--- config.mk ---
export PLATFORM = asap7
export DESIGN_NAME = reg_access_ctrl_flat
export DESIGN_NICKNAME = d
export VERILOG_FILES = /design/src/rtl/reg_access_ctrl_if.sv /design/src/rtl/reg_access_ctrl.sv /design/src/flat_wrapper.sv
export SDC_FILE = /design/constraint.sdc
export NUM_CORES = 1
export LEC_CHECK = 0
export BUFFER_PORTS_ARGS = -buffer_cell BUFx2_ASAP7_75t_R
export CAP_MARGIN = 5
export CORE_MARGIN = 1.2
export CORE_UTILIZATION = 55
export CORNER = TC
export DETAILED_ROUTE_END_ITERATION = 8
export GPL_TIMING_DRIVEN = 0
export PLACE_DENSITY = 0.78
export SYNTH_ARGS = -nofsm -noshare
export SYNTH_HDL_FRONTEND = slang
export SYNTH_SLANG_ARGS = --single-unit
--- constraint.sdc ---
# times in ps, capacitances in fF
create_clock -name clk -period 821 [get_ports clk]
set_input_delay 164.2 -clock clk [delete_from_list [all_inputs] [get_ports clk]]
set_output_delay 164.2 -clock clk [all_outputs]
set_load 0.5 [all_outputs]
--- src/rtl/reg_access_ctrl_if.sv ---
// reg_access_ctrl_if
//   Bundles the write-request, read-request, read-response and
//   register-memory signals of reg_access_ctrl.
//   slave  : the controller side (reg_access_ctrl)
//   master : the requester / environment side
//   Write request : wr_valid, wr_ready, wr_addr[3:0], wr_data[31:0]
//   Read request  : rd_valid, rd_ready, rd_addr_a[3:0], rd_addr_b[3:0]
//   Read response : rsp_valid, rsp_ready, rsp_data_a[31:0], rsp_data_b[31:0]
//   Memory port   : Ra, Rb, Rd[3:0], DataInput[31:0], DataInputON,
//                   Data1, Data2[31:0]
interface reg_access_ctrl_if;
    logic        wr_valid;
    logic        wr_ready;
    logic [3:0]  wr_addr;
    logic [31:0] wr_data;

    logic        rd_valid;
    logic        rd_ready;
    logic [3:0]  rd_addr_a;
    logic [3:0]  rd_addr_b;

    logic        rsp_valid;
    logic        rsp_ready;
    logic [31:0] rsp_data_a;
    logic [31:0] rsp_data_b;

    logic [3:0]  Ra;
    logic [3:0]  Rb;
    logic [3:0]  Rd;
    logic [31:0] DataInput;
    logic        DataInputON;
    logic [31:0] Data1;
    logic [31:0] Data2;

    modport slave (
        input  wr_valid, wr_addr, wr_data,
        input  rd_valid, rd_addr_a, rd_addr_b,
        input  rsp_ready, Data1, Data2,
        output wr_ready, rd_ready, rsp_valid, rsp_data_a, rsp_data_b,
        output Ra, Rb, Rd, DataInput, DataInputON
    );

    modport master (
        output wr_valid, wr_addr, wr_data,
        output rd_valid, rd_addr_a, rd_addr_b,
        output rsp_ready, Data1, Data2,
        input  wr_ready, rd_ready, rsp_valid, rsp_data_a, rsp_data_b,
        input  Ra, Rb, Rd, DataInput, DataInputON
    );
endinterface

--- src/rtl/reg_access_ctrl.sv ---
// reg_access_ctrl
//   Register-file access controller. Writes are queued in a 4-entry FIFO
//   and drained into the register memory one per cycle. Reads are passed
//   straight to the memory read ports and the result is registered into a
//   response holding stage. A read whose source register still has a
//   queued write is stalled until that write has drained.
//   Ports:
//     clk  - system clock
//     rst  - asynchronous active-high reset
//     bus  - reg_access_ctrl_if.slave (request, response and memory port)
module reg_access_ctrl (
    input  logic              clk,
    input  logic              rst,
    reg_access_ctrl_if.slave  bus
);

    logic [3:0]  fifoAddr [4];
    logic [31:0] fifoData [4];
    logic [1:0]  wrPtr;
    logic [1:0]  rdPtr;
    logic [2:0]  count;

    logic        rspValid;
    logic [31:0] rspDataA;
    logic [31:0] rspDataB;

    logic        pushEn;
    logic        popEn;
    logic        hazard;
    logic        wrReady;
    logic        rdReady;
    logic        rdAccept;

    always_comb begin
        wrReady  = (count < 3'd4);
        popEn    = (count != 3'd0);
        pushEn   = bus.wr_valid && wrReady;
        rdReady  = !hazard && (!rspValid || bus.rsp_ready);
        rdAccept = bus.rd_valid && rdReady;
    end

    // An entry is live when its distance from the head is below count;
    // with count == 4 every slot is live.
    always_comb begin
        logic [1:0] offset;
        hazard = 1'b0;
        offset = '0;
        for (int unsigned i = 0; i < 4; i++) begin
            offset = 2'(i) - rdPtr;
            if (({1'b0, offset} < count) &&
                ((fifoAddr[i] == bus.rd_addr_a) || (fifoAddr[i] == bus.rd_addr_b)))
                hazard = 1'b1;
        end
    end

    assign bus.wr_ready    = wrReady;
    assign bus.rd_ready    = rdReady;
    assign bus.rsp_valid   = rspValid;
    assign bus.rsp_data_a  = rspDataA;
    assign bus.rsp_data_b  = rspDataB;
    assign bus.Ra          = bus.rd_addr_a;
    assign bus.Rb          = bus.rd_addr_b;
    assign bus.Rd          = fifoAddr[rdPtr];
    assign bus.DataInput   = fifoData[rdPtr];
    assign bus.DataInputON = popEn;

    always_ff @(posedge clk or posedge rst) begin
        if (rst) begin
            for (int unsigned i = 0; i < 4; i++) begin
                fifoAddr[i] <= '0;
                fifoData[i] <= '0;
            end
            wrPtr    <= '0;
            rdPtr    <= '0;
            count    <= '0;
            rspValid <= 1'b0;
            rspDataA <= '0;
            rspDataB <= '0;
        end else begin
            if (pushEn) begin
                fifoAddr[wrPtr] <= bus.wr_addr;
                fifoData[wrPtr] <= bus.wr_data;
                wrPtr           <= wrPtr + 2'd1;
            end
            if (popEn)
                rdPtr <= rdPtr + 2'd1;

            case ({pushEn, popEn})
                2'b10:   count <= count + 3'd1;
                2'b01:   count <= count - 3'd1;
                default: count <= count;
            endcase

            if (rdAccept) begin
                rspValid <= 1'b1;
                rspDataA <= bus.Data1;
                rspDataB <= bus.Data2;
            end else if (bus.rsp_ready) begin
                rspValid <= 1'b0;
            end
        end
    end

endmodule

--- src/flat_wrapper.sv ---
// flat-port wrapper written by rule: the top's interface ports become plain ports
module reg_access_ctrl_flat 
  (clk, rst, bus_wr_valid, bus_wr_addr, bus_wr_data, bus_rd_valid, bus_rd_addr_a, bus_rd_addr_b, bus_rsp_ready, bus_Data1, bus_Data2, bus_wr_ready, bus_rd_ready, bus_rsp_valid, bus_rsp_data_a, bus_rsp_data_b, bus_Ra, bus_Rb, bus_Rd, bus_DataInput, bus_DataInputON);
  reg_access_ctrl_if bus_i ();
  input  logic clk;
  input  logic rst;
  input wire logic [$bits(bus_i.wr_valid)-1:0] bus_wr_valid;
  input wire logic [$bits(bus_i.wr_addr)-1:0] bus_wr_addr;
  input wire logic [$bits(bus_i.wr_data)-1:0] bus_wr_data;
  input wire logic [$bits(bus_i.rd_valid)-1:0] bus_rd_valid;
  input wire logic [$bits(bus_i.rd_addr_a)-1:0] bus_rd_addr_a;
  input wire logic [$bits(bus_i.rd_addr_b)-1:0] bus_rd_addr_b;
  input wire logic [$bits(bus_i.rsp_ready)-1:0] bus_rsp_ready;
  input wire logic [$bits(bus_i.Data1)-1:0] bus_Data1;
  input wire logic [$bits(bus_i.Data2)-1:0] bus_Data2;
  output wire logic [$bits(bus_i.wr_ready)-1:0] bus_wr_ready;
  output wire logic [$bits(bus_i.rd_ready)-1:0] bus_rd_ready;
  output wire logic [$bits(bus_i.rsp_valid)-1:0] bus_rsp_valid;
  output wire logic [$bits(bus_i.rsp_data_a)-1:0] bus_rsp_data_a;
  output wire logic [$bits(bus_i.rsp_data_b)-1:0] bus_rsp_data_b;
  output wire logic [$bits(bus_i.Ra)-1:0] bus_Ra;
  output wire logic [$bits(bus_i.Rb)-1:0] bus_Rb;
  output wire logic [$bits(bus_i.Rd)-1:0] bus_Rd;
  output wire logic [$bits(bus_i.DataInput)-1:0] bus_DataInput;
  output wire logic [$bits(bus_i.DataInputON)-1:0] bus_DataInputON;
  assign bus_i.wr_valid = bus_wr_valid;
  assign bus_i.wr_addr = bus_wr_addr;
  assign bus_i.wr_data = bus_wr_data;
  assign bus_i.rd_valid = bus_rd_valid;
  assign bus_i.rd_addr_a = bus_rd_addr_a;
  assign bus_i.rd_addr_b = bus_rd_addr_b;
  assign bus_i.rsp_ready = bus_rsp_ready;
  assign bus_i.Data1 = bus_Data1;
  assign bus_i.Data2 = bus_Data2;
  assign bus_wr_ready = bus_i.wr_ready;
  assign bus_rd_ready = bus_i.rd_ready;
  assign bus_rsp_valid = bus_i.rsp_valid;
  assign bus_rsp_data_a = bus_i.rsp_data_a;
  assign bus_rsp_data_b = bus_i.rsp_data_b;
  assign bus_Ra = bus_i.Ra;
  assign bus_Rb = bus_i.Rb;
  assign bus_Rd = bus_i.Rd;
  assign bus_DataInput = bus_i.DataInput;
  assign bus_DataInputON = bus_i.DataInputON;
  reg_access_ctrl u_core (.clk(clk), .rst(rst), .bus(bus_i));
endmodule
---- Yosys cells after proc, flatten, opt, wreduce, memory -nomap -nowiden ----
Cells that the tools add are included.
word-level totals
  register bits ........................... 216
  input port bits ......................... 113
  output and inout bits ................... 112
cells by class
  add/sub/neg operators ................... 8
  order comparisons ....................... 8
  equality and inequality tests ........... 10
  mux-type cells .......................... 19
  bitwise gates (word level) .............. 2
  reduce and logical (&&, ||, !) cells .... 18
operators with widths
  kind                   number
  $bwmux W128            1
  $mux W32               3
  $bmux W32 S2           1
  $demux W32 S2          1
  $eq A4 B4 Y1           8
  $bwmux W16             1
  $lt A2 B3 Y1           4
  $mux W4                3
  $bmux W4 S2            1
  $demux W4 S2           1
  $logic_and A1 B1 Y1    8
  $ge A3 B3 Y1 const B   2
  $mux W1                6
  $not A2 Y3             2
  $pmux W3 S2            1
  $logic_or A1 B1 Y1     5
  $add A2 B1 Y2 const B  2
  $reduce_bool A2 Y1     2
  $sub A1 B2 Y2 const A  2
  $sub A2 B2 Y2 const A  2
  $add A3 B1 Y3 const B  1
  $lt A3 B1 Y1 const B   1
  $lt A3 B3 Y1 const B   1
  $reduce_bool A3 Y1     1
  4 further kinds        5

---- Depth between registers and ports, before layout ----
Gate-level depths: netlist of the first run.
  depth after elaboration ................. 11
  gate-level depth with buffers ........... 9
  mapped depth without buffers ............ 6

---- Worst setup path before layout of the first run ----
No wires, ideal clock.
  path kind ............................... input to output
  start ................................... input port bus_rd_addr_b[1]
  end ..................................... output port bus_rd_ready
  arrival ................................. 344.5 ps
  required time ........................... 656.8 ps
  setup slack ............................. 312.3 ps
  stages .................................. 7
  path buffers ............................ 2
  path through ............................ XNOR2x2 > OR4x1 > AO22x1 > AND4x2 > BUFx12f > BUFx12f > OA21x2
on the way
  cells in the longest elaborated chain, start to end .. 9
  elaborated cells on any way between the ends .. 18
RTL lines
  element                  line                   RTL
  from (decl)              flat_wrapper.sv:12     input wire logic [$bits(bus_i.rd_addr_b)-1:0] bus_rd_addr_b;
  $eq A4 B4 Y1             reg_access_ctrl.sv:51  ((fifoAddr[i] == bus.rd_addr_a) || (fifoAddr[i] == bus.rd_addr_b)))
  $logic_or A1 B1 Y1       reg_access_ctrl.sv:51
  $logic_and A1 B1 Y1      reg_access_ctrl.sv:50  if (({1'b0, offset} < count) &&
  $mux W1 (3 in a row)     reg_access_ctrl.sv:50
  $mux W1 (*)              reg_access_ctrl.sv:50
  $logic_not A1 Y1 (*)     reg_access_ctrl.sv:38  rdReady = !hazard && (!rspValid || bus.rsp_ready);
  $logic_and A1 B1 Y1 (*)  reg_access_ctrl.sv:38
  to (decl)                flat_wrapper.sv:17     output wire logic [$bits(bus_i.rd_ready)-1:0] bus_rd_ready;
Every way passes the cells marked *; elsewhere a longest branch is shown, timed or not.

---- Final worst setup path of the first run ----
  start ................................... input port bus_rd_addr_a[0]
  end ..................................... output port bus_rd_ready
on the way
  cells in the longest elaborated chain, start to end .. 9
  elaborated cells on any way between the ends .. 18
RTL lines
  element                  line                   RTL
  from (decl)              flat_wrapper.sv:11     input wire logic [$bits(bus_i.rd_addr_a)-1:0] bus_rd_addr_a;
  $eq A4 B4 Y1             reg_access_ctrl.sv:51
  $logic_or A1 B1 Y1       reg_access_ctrl.sv:51
  $logic_and A1 B1 Y1      reg_access_ctrl.sv:50
  $mux W1 (3 in a row)     reg_access_ctrl.sv:50
  $mux W1 (*)              reg_access_ctrl.sv:50
  $logic_not A1 Y1 (*)     reg_access_ctrl.sv:38
  $logic_and A1 B1 Y1 (*)  reg_access_ctrl.sv:38
Marks and branches as above.

==> impl_metrics.yaml, run 1 <==
status:
  status: "finished, final reports clean"
synth:
  synth_area_per_cell_um2: 0.146
  ys_seq_elements: 216
  synth_ff_type: "DFFASRHQNx1"
  synthCells: 1127
  synth_cell_types: 29
  async_reset_ff_share_pct: 100
  seq_area_frac_synth_pct: 49.8
  yosys_warnings: 1
  syn_area_um2: 164
cells_and_area:
  fin_util_pct: 69.2
  drive_above_1_share_pct: 40.7
  antenna_cells: 0
  synthToLayoutAreaGrowth_pct: 23.3
  nets: 1711
clock_network:
  cts.path.max_buffers: 3
  tritoncts: "done"
  postCtsSetupBuffers: 0
  cts_resized: 0
  cts_root_buf: "BUFx4"
  numCtsBuffers: 26
  insertion_delay_ps: 98
  cts_hold_buf: 0
  path_clk_slew_ps: 15
  clock-sinks: 216
  cts_max_level: 1
worst_setup_path:
  worstPathArrival_ps: 413
  worst-setup-path-type: "primary input to output port"
  slowest_stage: "OR4x1"
  crit_buf_inv: 4
  slowest_delay_ps: 40
  reg2reg_depth: 6
  worstSetupPathDepth: 9
  worstPathRequired_ps: 657
  cpLargestDelayFamily: "buffers and inverters"
  end_kind: "output port"
  cp_max_fo: 10
  path_cells: "BUFx2, XNOR2x2, OR4x1, AO22x2, AND4x2, BUFx12f, BUFx12f, OA21x2, BUFx2"
  cp-start-kind: "primary input"
sta:
  grt_setup_unrepaired: "false"
  fin_crit_ps: 577
  max_freq_ghz: 1.73
  setup-tns-final_ps: 0
  hold_viol_final: 0
  holdWs_ps: 64.5
  setup_viol: 0
  slew_viol_final: 0
  final.period_utilization_pct: 70.3
  tightest_slew_ps: 97.2
  finClkSkew_ps: 8.86
  relSlewSlack_pct: 69.6
global_route:
  grt_max_degree: 56
  grt_overflow: 0
  grt_pass1_vias: 10776
  grt_pass1_wl_um: 5790
  track_usage_pct: 11.5
power:
  p_per_area_mw_per_mm2: 8830
  p_leak_nw: 142
  vdd_drop_max_uv: 3060
routing:
  dr.pass1.iters: 4
  drt_iter0_drc: 286
  drc_errors: 0
  drt_wl_total_um: 3740
  avgRoutedWirePerCell_um: 2.14
  antenna_left: 0
  dr_wl_m3_um: 1770
  drt-m2-wl_um: 1320
  dr_total_vias: 12078
  m4_length_um: 493
  viasPerCell: 6.93
floorplan:
  core-area_um2: 293
  row_count: 63
  die-width_um: 19.7
  ios: 225
  dieHeight_um: 19.7
  initial_core_util_pct: 56.1
  dieArea_um2: 388
worst_hold_path:
  worst_hold_path.num_cells: 1
  hold_class: "flop to flop"
place:
  place_congestion: 0.575
  hpwl_um: 2710
  io_buffers: 224
flow_run:
  cap_violations: 0
## stage by stage
step	setup WS [ps]	instances	cell area, um^2	power [mW]
after floorplan	63.5	1342	174	1.32
after global placement	-101	1692	194	1.52
after detailed placement	246	1696	195	1.52
after CTS	246	1744	203	1.79
after global routing	237	1744	203	1.85
final	244	1744	203	1.79
## cell usage in the layout, fill, tap and decap left out, drive strengths merged
| cell type | count |
|---|---|
| OA211 | 36 |
| XNOR2 | 36 |
| MAJ | 2 |
| BUF | 367 |
| AOI211 | 1 |
| INV | 144 |
| AO22 | 4 |
| AND3 | 2 |
| DFFASRHQN | 216 |
| AND2 | 2 |
| TIEHI | 216 |
| OR2 | 1 |
| AOI22 | 1 |
| OA21 | 210 |
| OAI21 | 3 |
| OR3 | 2 |
| NAND2 | 150 |
| AO21 | 176 |
| OR4 | 8 |
| NOR2 | 39 |
| AO221 | 1 |
| AND4 | 1 |
## power by group
part	internal [mW]	switching, mW
logic	0.509	0.394
clock network	0.162	0.108
registers	0.526	0.0907
## area by class of cell
class | instances | area (um^2)
buffer | 92 | 9.54
clock buffer | 47 | 7.14
clock inverter | 1 | 0.0729
fill | 1571 | 90.4
inverter | 143 | 6.30
multi-input combinational | 675 | 66.6
sequential | 216 | 81.9
tap | 126 | 3.67
tie | 216 | 9.45
timing repair buffer | 228 | 18.0
## worst register-to-register path, stage by stage, from the launching register on
cell and delay [ps]:
DFFASRHQNx1 63, BUFx2 41, NAND2x1 47, NOR2x1 30, NAND2x1 48, BUFx2 55, OA21x2 32
## final timing paths
check                                                        to                              from  slack [ps]
setup / recovery                                   bus_rd_ready                  bus_rd_addr_a[0]         244
hold / removal                 u_core.bus.rsp_valid$_DFFE_PP0P_  u_core.bus.rsp_valid$_DFFE_PP0P_          65
setup reg to reg                u_core.fifoData[93]$_DFFE_PP0P_       u_core.count[2]$_DFFE_PP0P_         486
hold reg to reg                u_core.bus.rsp_valid$_DFFE_PP0P_  u_core.bus.rsp_valid$_DFFE_PP0P_          65
max in group asynchronous  u_core.bus.rsp_data_b[1]$_DFFE_PP0P_                               rst         613
min in group asynchronous       u_core.fifoData[20]$_DFFE_PP0P_                               rst          77
## cell usage after synthesis (2+ instances only)
cell type      n  area [um^2]
AO22x1         3        0.394
BUFx12f       13         3.41
AO21x1       176         15.4
INVx1        143         6.25
OA211x2       36         4.20
OA21x2       210         21.4
BUFx6f         3        0.437
MAJx2          2        0.262
OR3x1          2        0.175
DFFASRHQNx1  216         81.9
XNOR2x2       36         5.77
BUFx3          5        0.437
AND2x2         2        0.175
OR4x1          8        0.816
NAND2x1      149         13.0
NOR2x1        39         3.41
AND3x1         2        0.175
BUFx2         69         5.03
OAI21x1        3        0.350
## metal layers
| metal | GRT usage [%] | share of wire, % | vias up |
|---|---|---|---|
| M2 | 27.8 | 35 | 6638 |
| M7 | 0 | 0 | - |
| M5 | 2.80 | 4.4 | 0 |
| M3 | 23.1 | 47 | 908 |
| M4 | 2.88 | 13 | 143 |
| M6 | 0 | 0 | 0 |
| M1 | - | - | 4389 |
## cells by family (layout without fill, tap and decap cells)
logic type / after synthesis / after routing / synth area share, %
adders and majority gates: 2 / 2 / 0.160
buffers and inverters: 235 / 511 / 9.61
and+or+nand+nor: 205 / 205 / 11.1
other: 1 / 216 / 0.0266
xor gates and xnor gates: 36 / 36 / 3.51
DFF: 216 / 216 / 49.8
AOI/OAI and AO/OA: 432 / 432 / 25.8
## registers in the layout, indices dropped and copies added (netlist names)
signal,count
u_core.wrPtr,2
u_core.count,3
u_core.fifoAddr,16
u_core.bus.rsp_data_a,32
u_core.fifoData,128
u_core.bus.rsp_valid,1
u_core.bus.rsp_data_b,32
u_core.rdPtr,2
Power figures use the tool's default switching activity.
==> inputs of run 2 (changes only) <==
--- a/config.mk
+++ b/config.mk
@@ -5,6 +5,7 @@
 export SDC_FILE = /design/constraint.sdc
 export NUM_CORES = 1
 export LEC_CHECK = 0
+export ABC_AREA = 1
 export BUFFER_PORTS_ARGS = -buffer_cell BUFx2_ASAP7_75t_R
 export CAP_MARGIN = 5
 export CORE_MARGIN = 1.2
@@ -12,7 +13,7 @@
 export CORNER = TC
 export DETAILED_ROUTE_END_ITERATION = 8
 export GPL_TIMING_DRIVEN = 0
-export PLACE_DENSITY = 0.78
+export PLACE_DENSITY = 0.77
 export SYNTH_ARGS = -nofsm -noshare
 export SYNTH_HDL_FRONTEND = slang
 export SYNTH_SLANG_ARGS = --single-unit
==> constraint.sdc (replaced) <==
# times in ps, capacitances in fF
create_clock -name clk -period 565 [get_ports clk]
set_input_delay 113 -clock clk [delete_from_list [all_inputs] [get_ports clk]]
set_output_delay 113 -clock clk [all_outputs]
set_load 0.5 [all_outputs]
==> run 2 against run 1 <==
Design area up 6.4%. Hold slack worse by 28 ps. Routed wire length up 2.6%. Power up 49%. Sequential power up 45%. Critical path type is now flop to output port. Highest routed layer unchanged.
==> impl_metrics.yaml, run 2 <==
status:
  status: "finished, final reports clean"
worst_setup_path:
  cp_max_fo: 10
  path_cells: "BUFx4f, BUFx2, INVx1, BUFx2, AO21x1, AO21x1, NAND2x1, BUFx2"
  end_kind: "output port"
  cpLargestDelayFamily: "buffers and inverters"
  rrSetupSlack_ps: 225
  critPathMostFrequentCell: "BUFx2"
  cp-start-kind: "flop"
  worst-setup-path-type: "flop to output port"
  slowest_stage: "DFFASRHQNx1"
  slowest_delay_ps: 57
  crit_buf_inv: 5
  reg2reg_depth: 9
  worstPathArrival_ps: 408
  worstPathRequired_ps: 452
  r2r_end: "u_core.bus.rsp_data_a[18]$_DFFE_PP0P_"
  rr_startpoint: "u_core.count[1]$_DFFE_PP0P_"
synth:
  seq_area_frac_synth_pct: 45.9
  yosys_warnings: 1
  syn_area_um2: 179
  synth_area_per_cell_um2: 0.155
  synth_ff_type: "DFFASRHQNx1"
  synth_top_area_cell: "DFFASRHQNx1"
  synthDominantCellAreaShare_pct: 45.9
  async_reset_ff_share_pct: 100
  ys_seq_elements: 216
  synthTopCellsByArea: "DFFASRHQNx1 46%, NAND2x1 11%, OA21x2 8.2%, AO21x1 7.4%, NAND3x2 5.2%"
  synth_common_cells: "234 x NAND2x1, 216 x DFFASRHQNx1, 152 x AO21x1"
  synthCells: 1152
  synth_cell_types: 28
  synth.most_common_cell: "NAND2x1"
place:
  dp_cells: 1724
  place_congestion: 0.564
  place_area_um2: 209
  place_ws_ps: 113
  io_buffers: 223
  hpwl_um: 2830
floorplan:
  die-width_um: 20.4
  core-area_um2: 319
  dieArea_um2: 417
  row_count: 66
  dieHeight_um: 20.4
  initial_core_util_pct: 55.9
  ios: 225
clock_network:
  cts_hold_buf: 0
  path_clk_slew_ps: 16
  cts.path.max_buffers: 3
  cts_resized: 0
  cts_max_level: 1
  cts_root_buf: "BUFx4"
  tritoncts: "done"
  insertion_delay_ps: 98
  postCtsSetupBuffers: 0
  clock-sinks: 216
  numCtsBuffers: 26
routing:
  dr.pass1.iters: 4
  drt_wl_total_um: 3840
  antenna_left: 0
  drc_errors: 0
  dr_total_vias: 12248
  avgRoutedWirePerCell_um: 2.17
  viasPerCell: 6.94
  drt_iter0_drc: 227
power:
  power.switching_uw: 985
  power.clock.fraction_pct: 14.1
  vdd_drop_max_uv: 3510
  p_total_mw: 2.67
  netSwitchingFraction_pct: 36.9
  p_int_mw: 1.68
  comb_power_share_pct: 52.3
  power_frac_seq_pct: 33.6
  p_per_area_mw_per_mm2: 12400
  p_leak_nw: 140
sta:
  grt_setup_unrepaired: "false"
  hold_viol_final: 0
  relSlewSlack_pct: 54.1
  max_freq_ghz: 1.92
  holdWs_ps: 36.3
  finClkSkew_ps: 6.01
  setup-tns-final_ps: 0
  final.period_utilization_pct: 92.2
  worst_slack_ps: 44.3
  tightest_slew_ps: 147
  slew_viol_final: 0
  setup_viol: 0
  fin_crit_ps: 521
cells_and_area:
  stdcell_area_um2: 216
  layout_commonest_cell: "BUFx2"
  largest_reg_flops: 128
  synthToLayoutAreaGrowth_pct: 20.8
  layout_common_cells: "296 x BUFx2, 234 x NAND2x1, 216 x DFFASRHQNx1, 216 x TIEHIx1, 152 x AO21x1"
  antenna_cells: 0
  drive_above_1_share_pct: 36.9
  fin_util_pct: 67.5
  largest-register: "u_core.fifoData"
  nets: 1733
  final_cells: 1766
worst_hold_path:
  hold_class: "primary input to flop"
  whs_endpoint: "u_core.bus.rsp_data_b[9]$_DFFE_PP0P_"
  worst_hold_path.num_cells: 3
  min_from: "bus_Data2[9]"
global_route:
  track_usage_pct: 11.1
  grt_pass1_vias: 11362
  grt_max_degree: 80
  grt_pass1_wl_um: 5980
  grt_overflow: 0
flow_run:
  cap_violations: 0
==> run 2: cell count changes after synthesis, sizes merged, moves of 4 or more <==
cell / previous run / this run
OA21: 210 / 144
AO21: 176 / 152
XNOR2: 36 / 16
OAI21: 3 / 67
OA211: 36 / 0
NAND3: 0 / 67
NOR2: 39 / 23
OR4: 8 / 0
AOI21: 0 / 4
XOR2: 0 / 20
INV: 143 / 82
NAND2: 150 / 264
==> run 2: worst register-to-register path: stages (launching register included) <==
cell         delay [ps]
DFFASRHQNx1          78
INVx1                39
OA21x2               32
NOR2x1               11
AOI21x1              17
NOR2x1               22
NAND3x2              40
BUFx4f               45
OAI21x1              20
NAND2x2              16
==> run 2: layout make-up <==
type	count	area, um^2
fillers	1661	104
multi-input cells	764	84.7
flip-flops and latches	216	81.9
repair buffers	225	17.1
tie cells	216	9.45
plain buffers	89	8.35
clock buffers	42	6.62
well taps	132	3.85
inverters	82	3.69
==> run 2: worst max path at each step <==
stage | from | to | slack [ps] | cells after the start
after CTS | u_core.rdPtr[1]$_DFFE_PP0P_ | bus_DataInput[30] | 43 | 8
after global placement | rst | u_core.fifoData[69]$_DFFE_PP0P_ | 52 | 2
after global routing | u_core.rdPtr[1]$_DFFE_PP0P_ | bus_DataInput[30] | 27 | 8
after detailed placement | bus_rd_addr_a[2] | bus_rd_ready | 113 | 10
final | u_core.rdPtr[1]$_DFFE_PP0P_ | bus_Rd[1] | 44 | 8
after floorplan | rst | u_core.bus.rsp_data_a[0]$_DFFE_PP0P_ | 164 | 1
==> run 2: kinds of logic after synthesis <==
family,count (synthesis),share of synthesized area [%]
simple gates,359,23.7
buf+inv,171,6.70
other cells,1,0.0245
flops,216,45.9
xor+xnor,36,3.23
compound gates,369,20.5
==> run 2: routing by layer <==
layer / vias up / track usage [%] / wire (um)
M6: 0 / 0 / 0
M3: 873 / 22.4 / 1860
M7: - / 0 / 0
M5: 0 / 2.77 / 152
M1: 4431 / - / -
M4: 138 / 3.79 / 524
M2: 6806 / 25.3 / 1300
==> run 2: power by group through the flow <==
stage | Clock (mW) | Combinational, mW | Sequential, mW
after CTS | 0.378 | 1.40 | 0.895
after global routing | 0.393 | 1.47 | 0.908
after detailed placement | 0 | 1.40 | 0.905
after floorplan | 0 | 1.10 | 0.891
final | 0.376 | 1.40 | 0.896
after global placement | 0 | 1.39 | 0.905
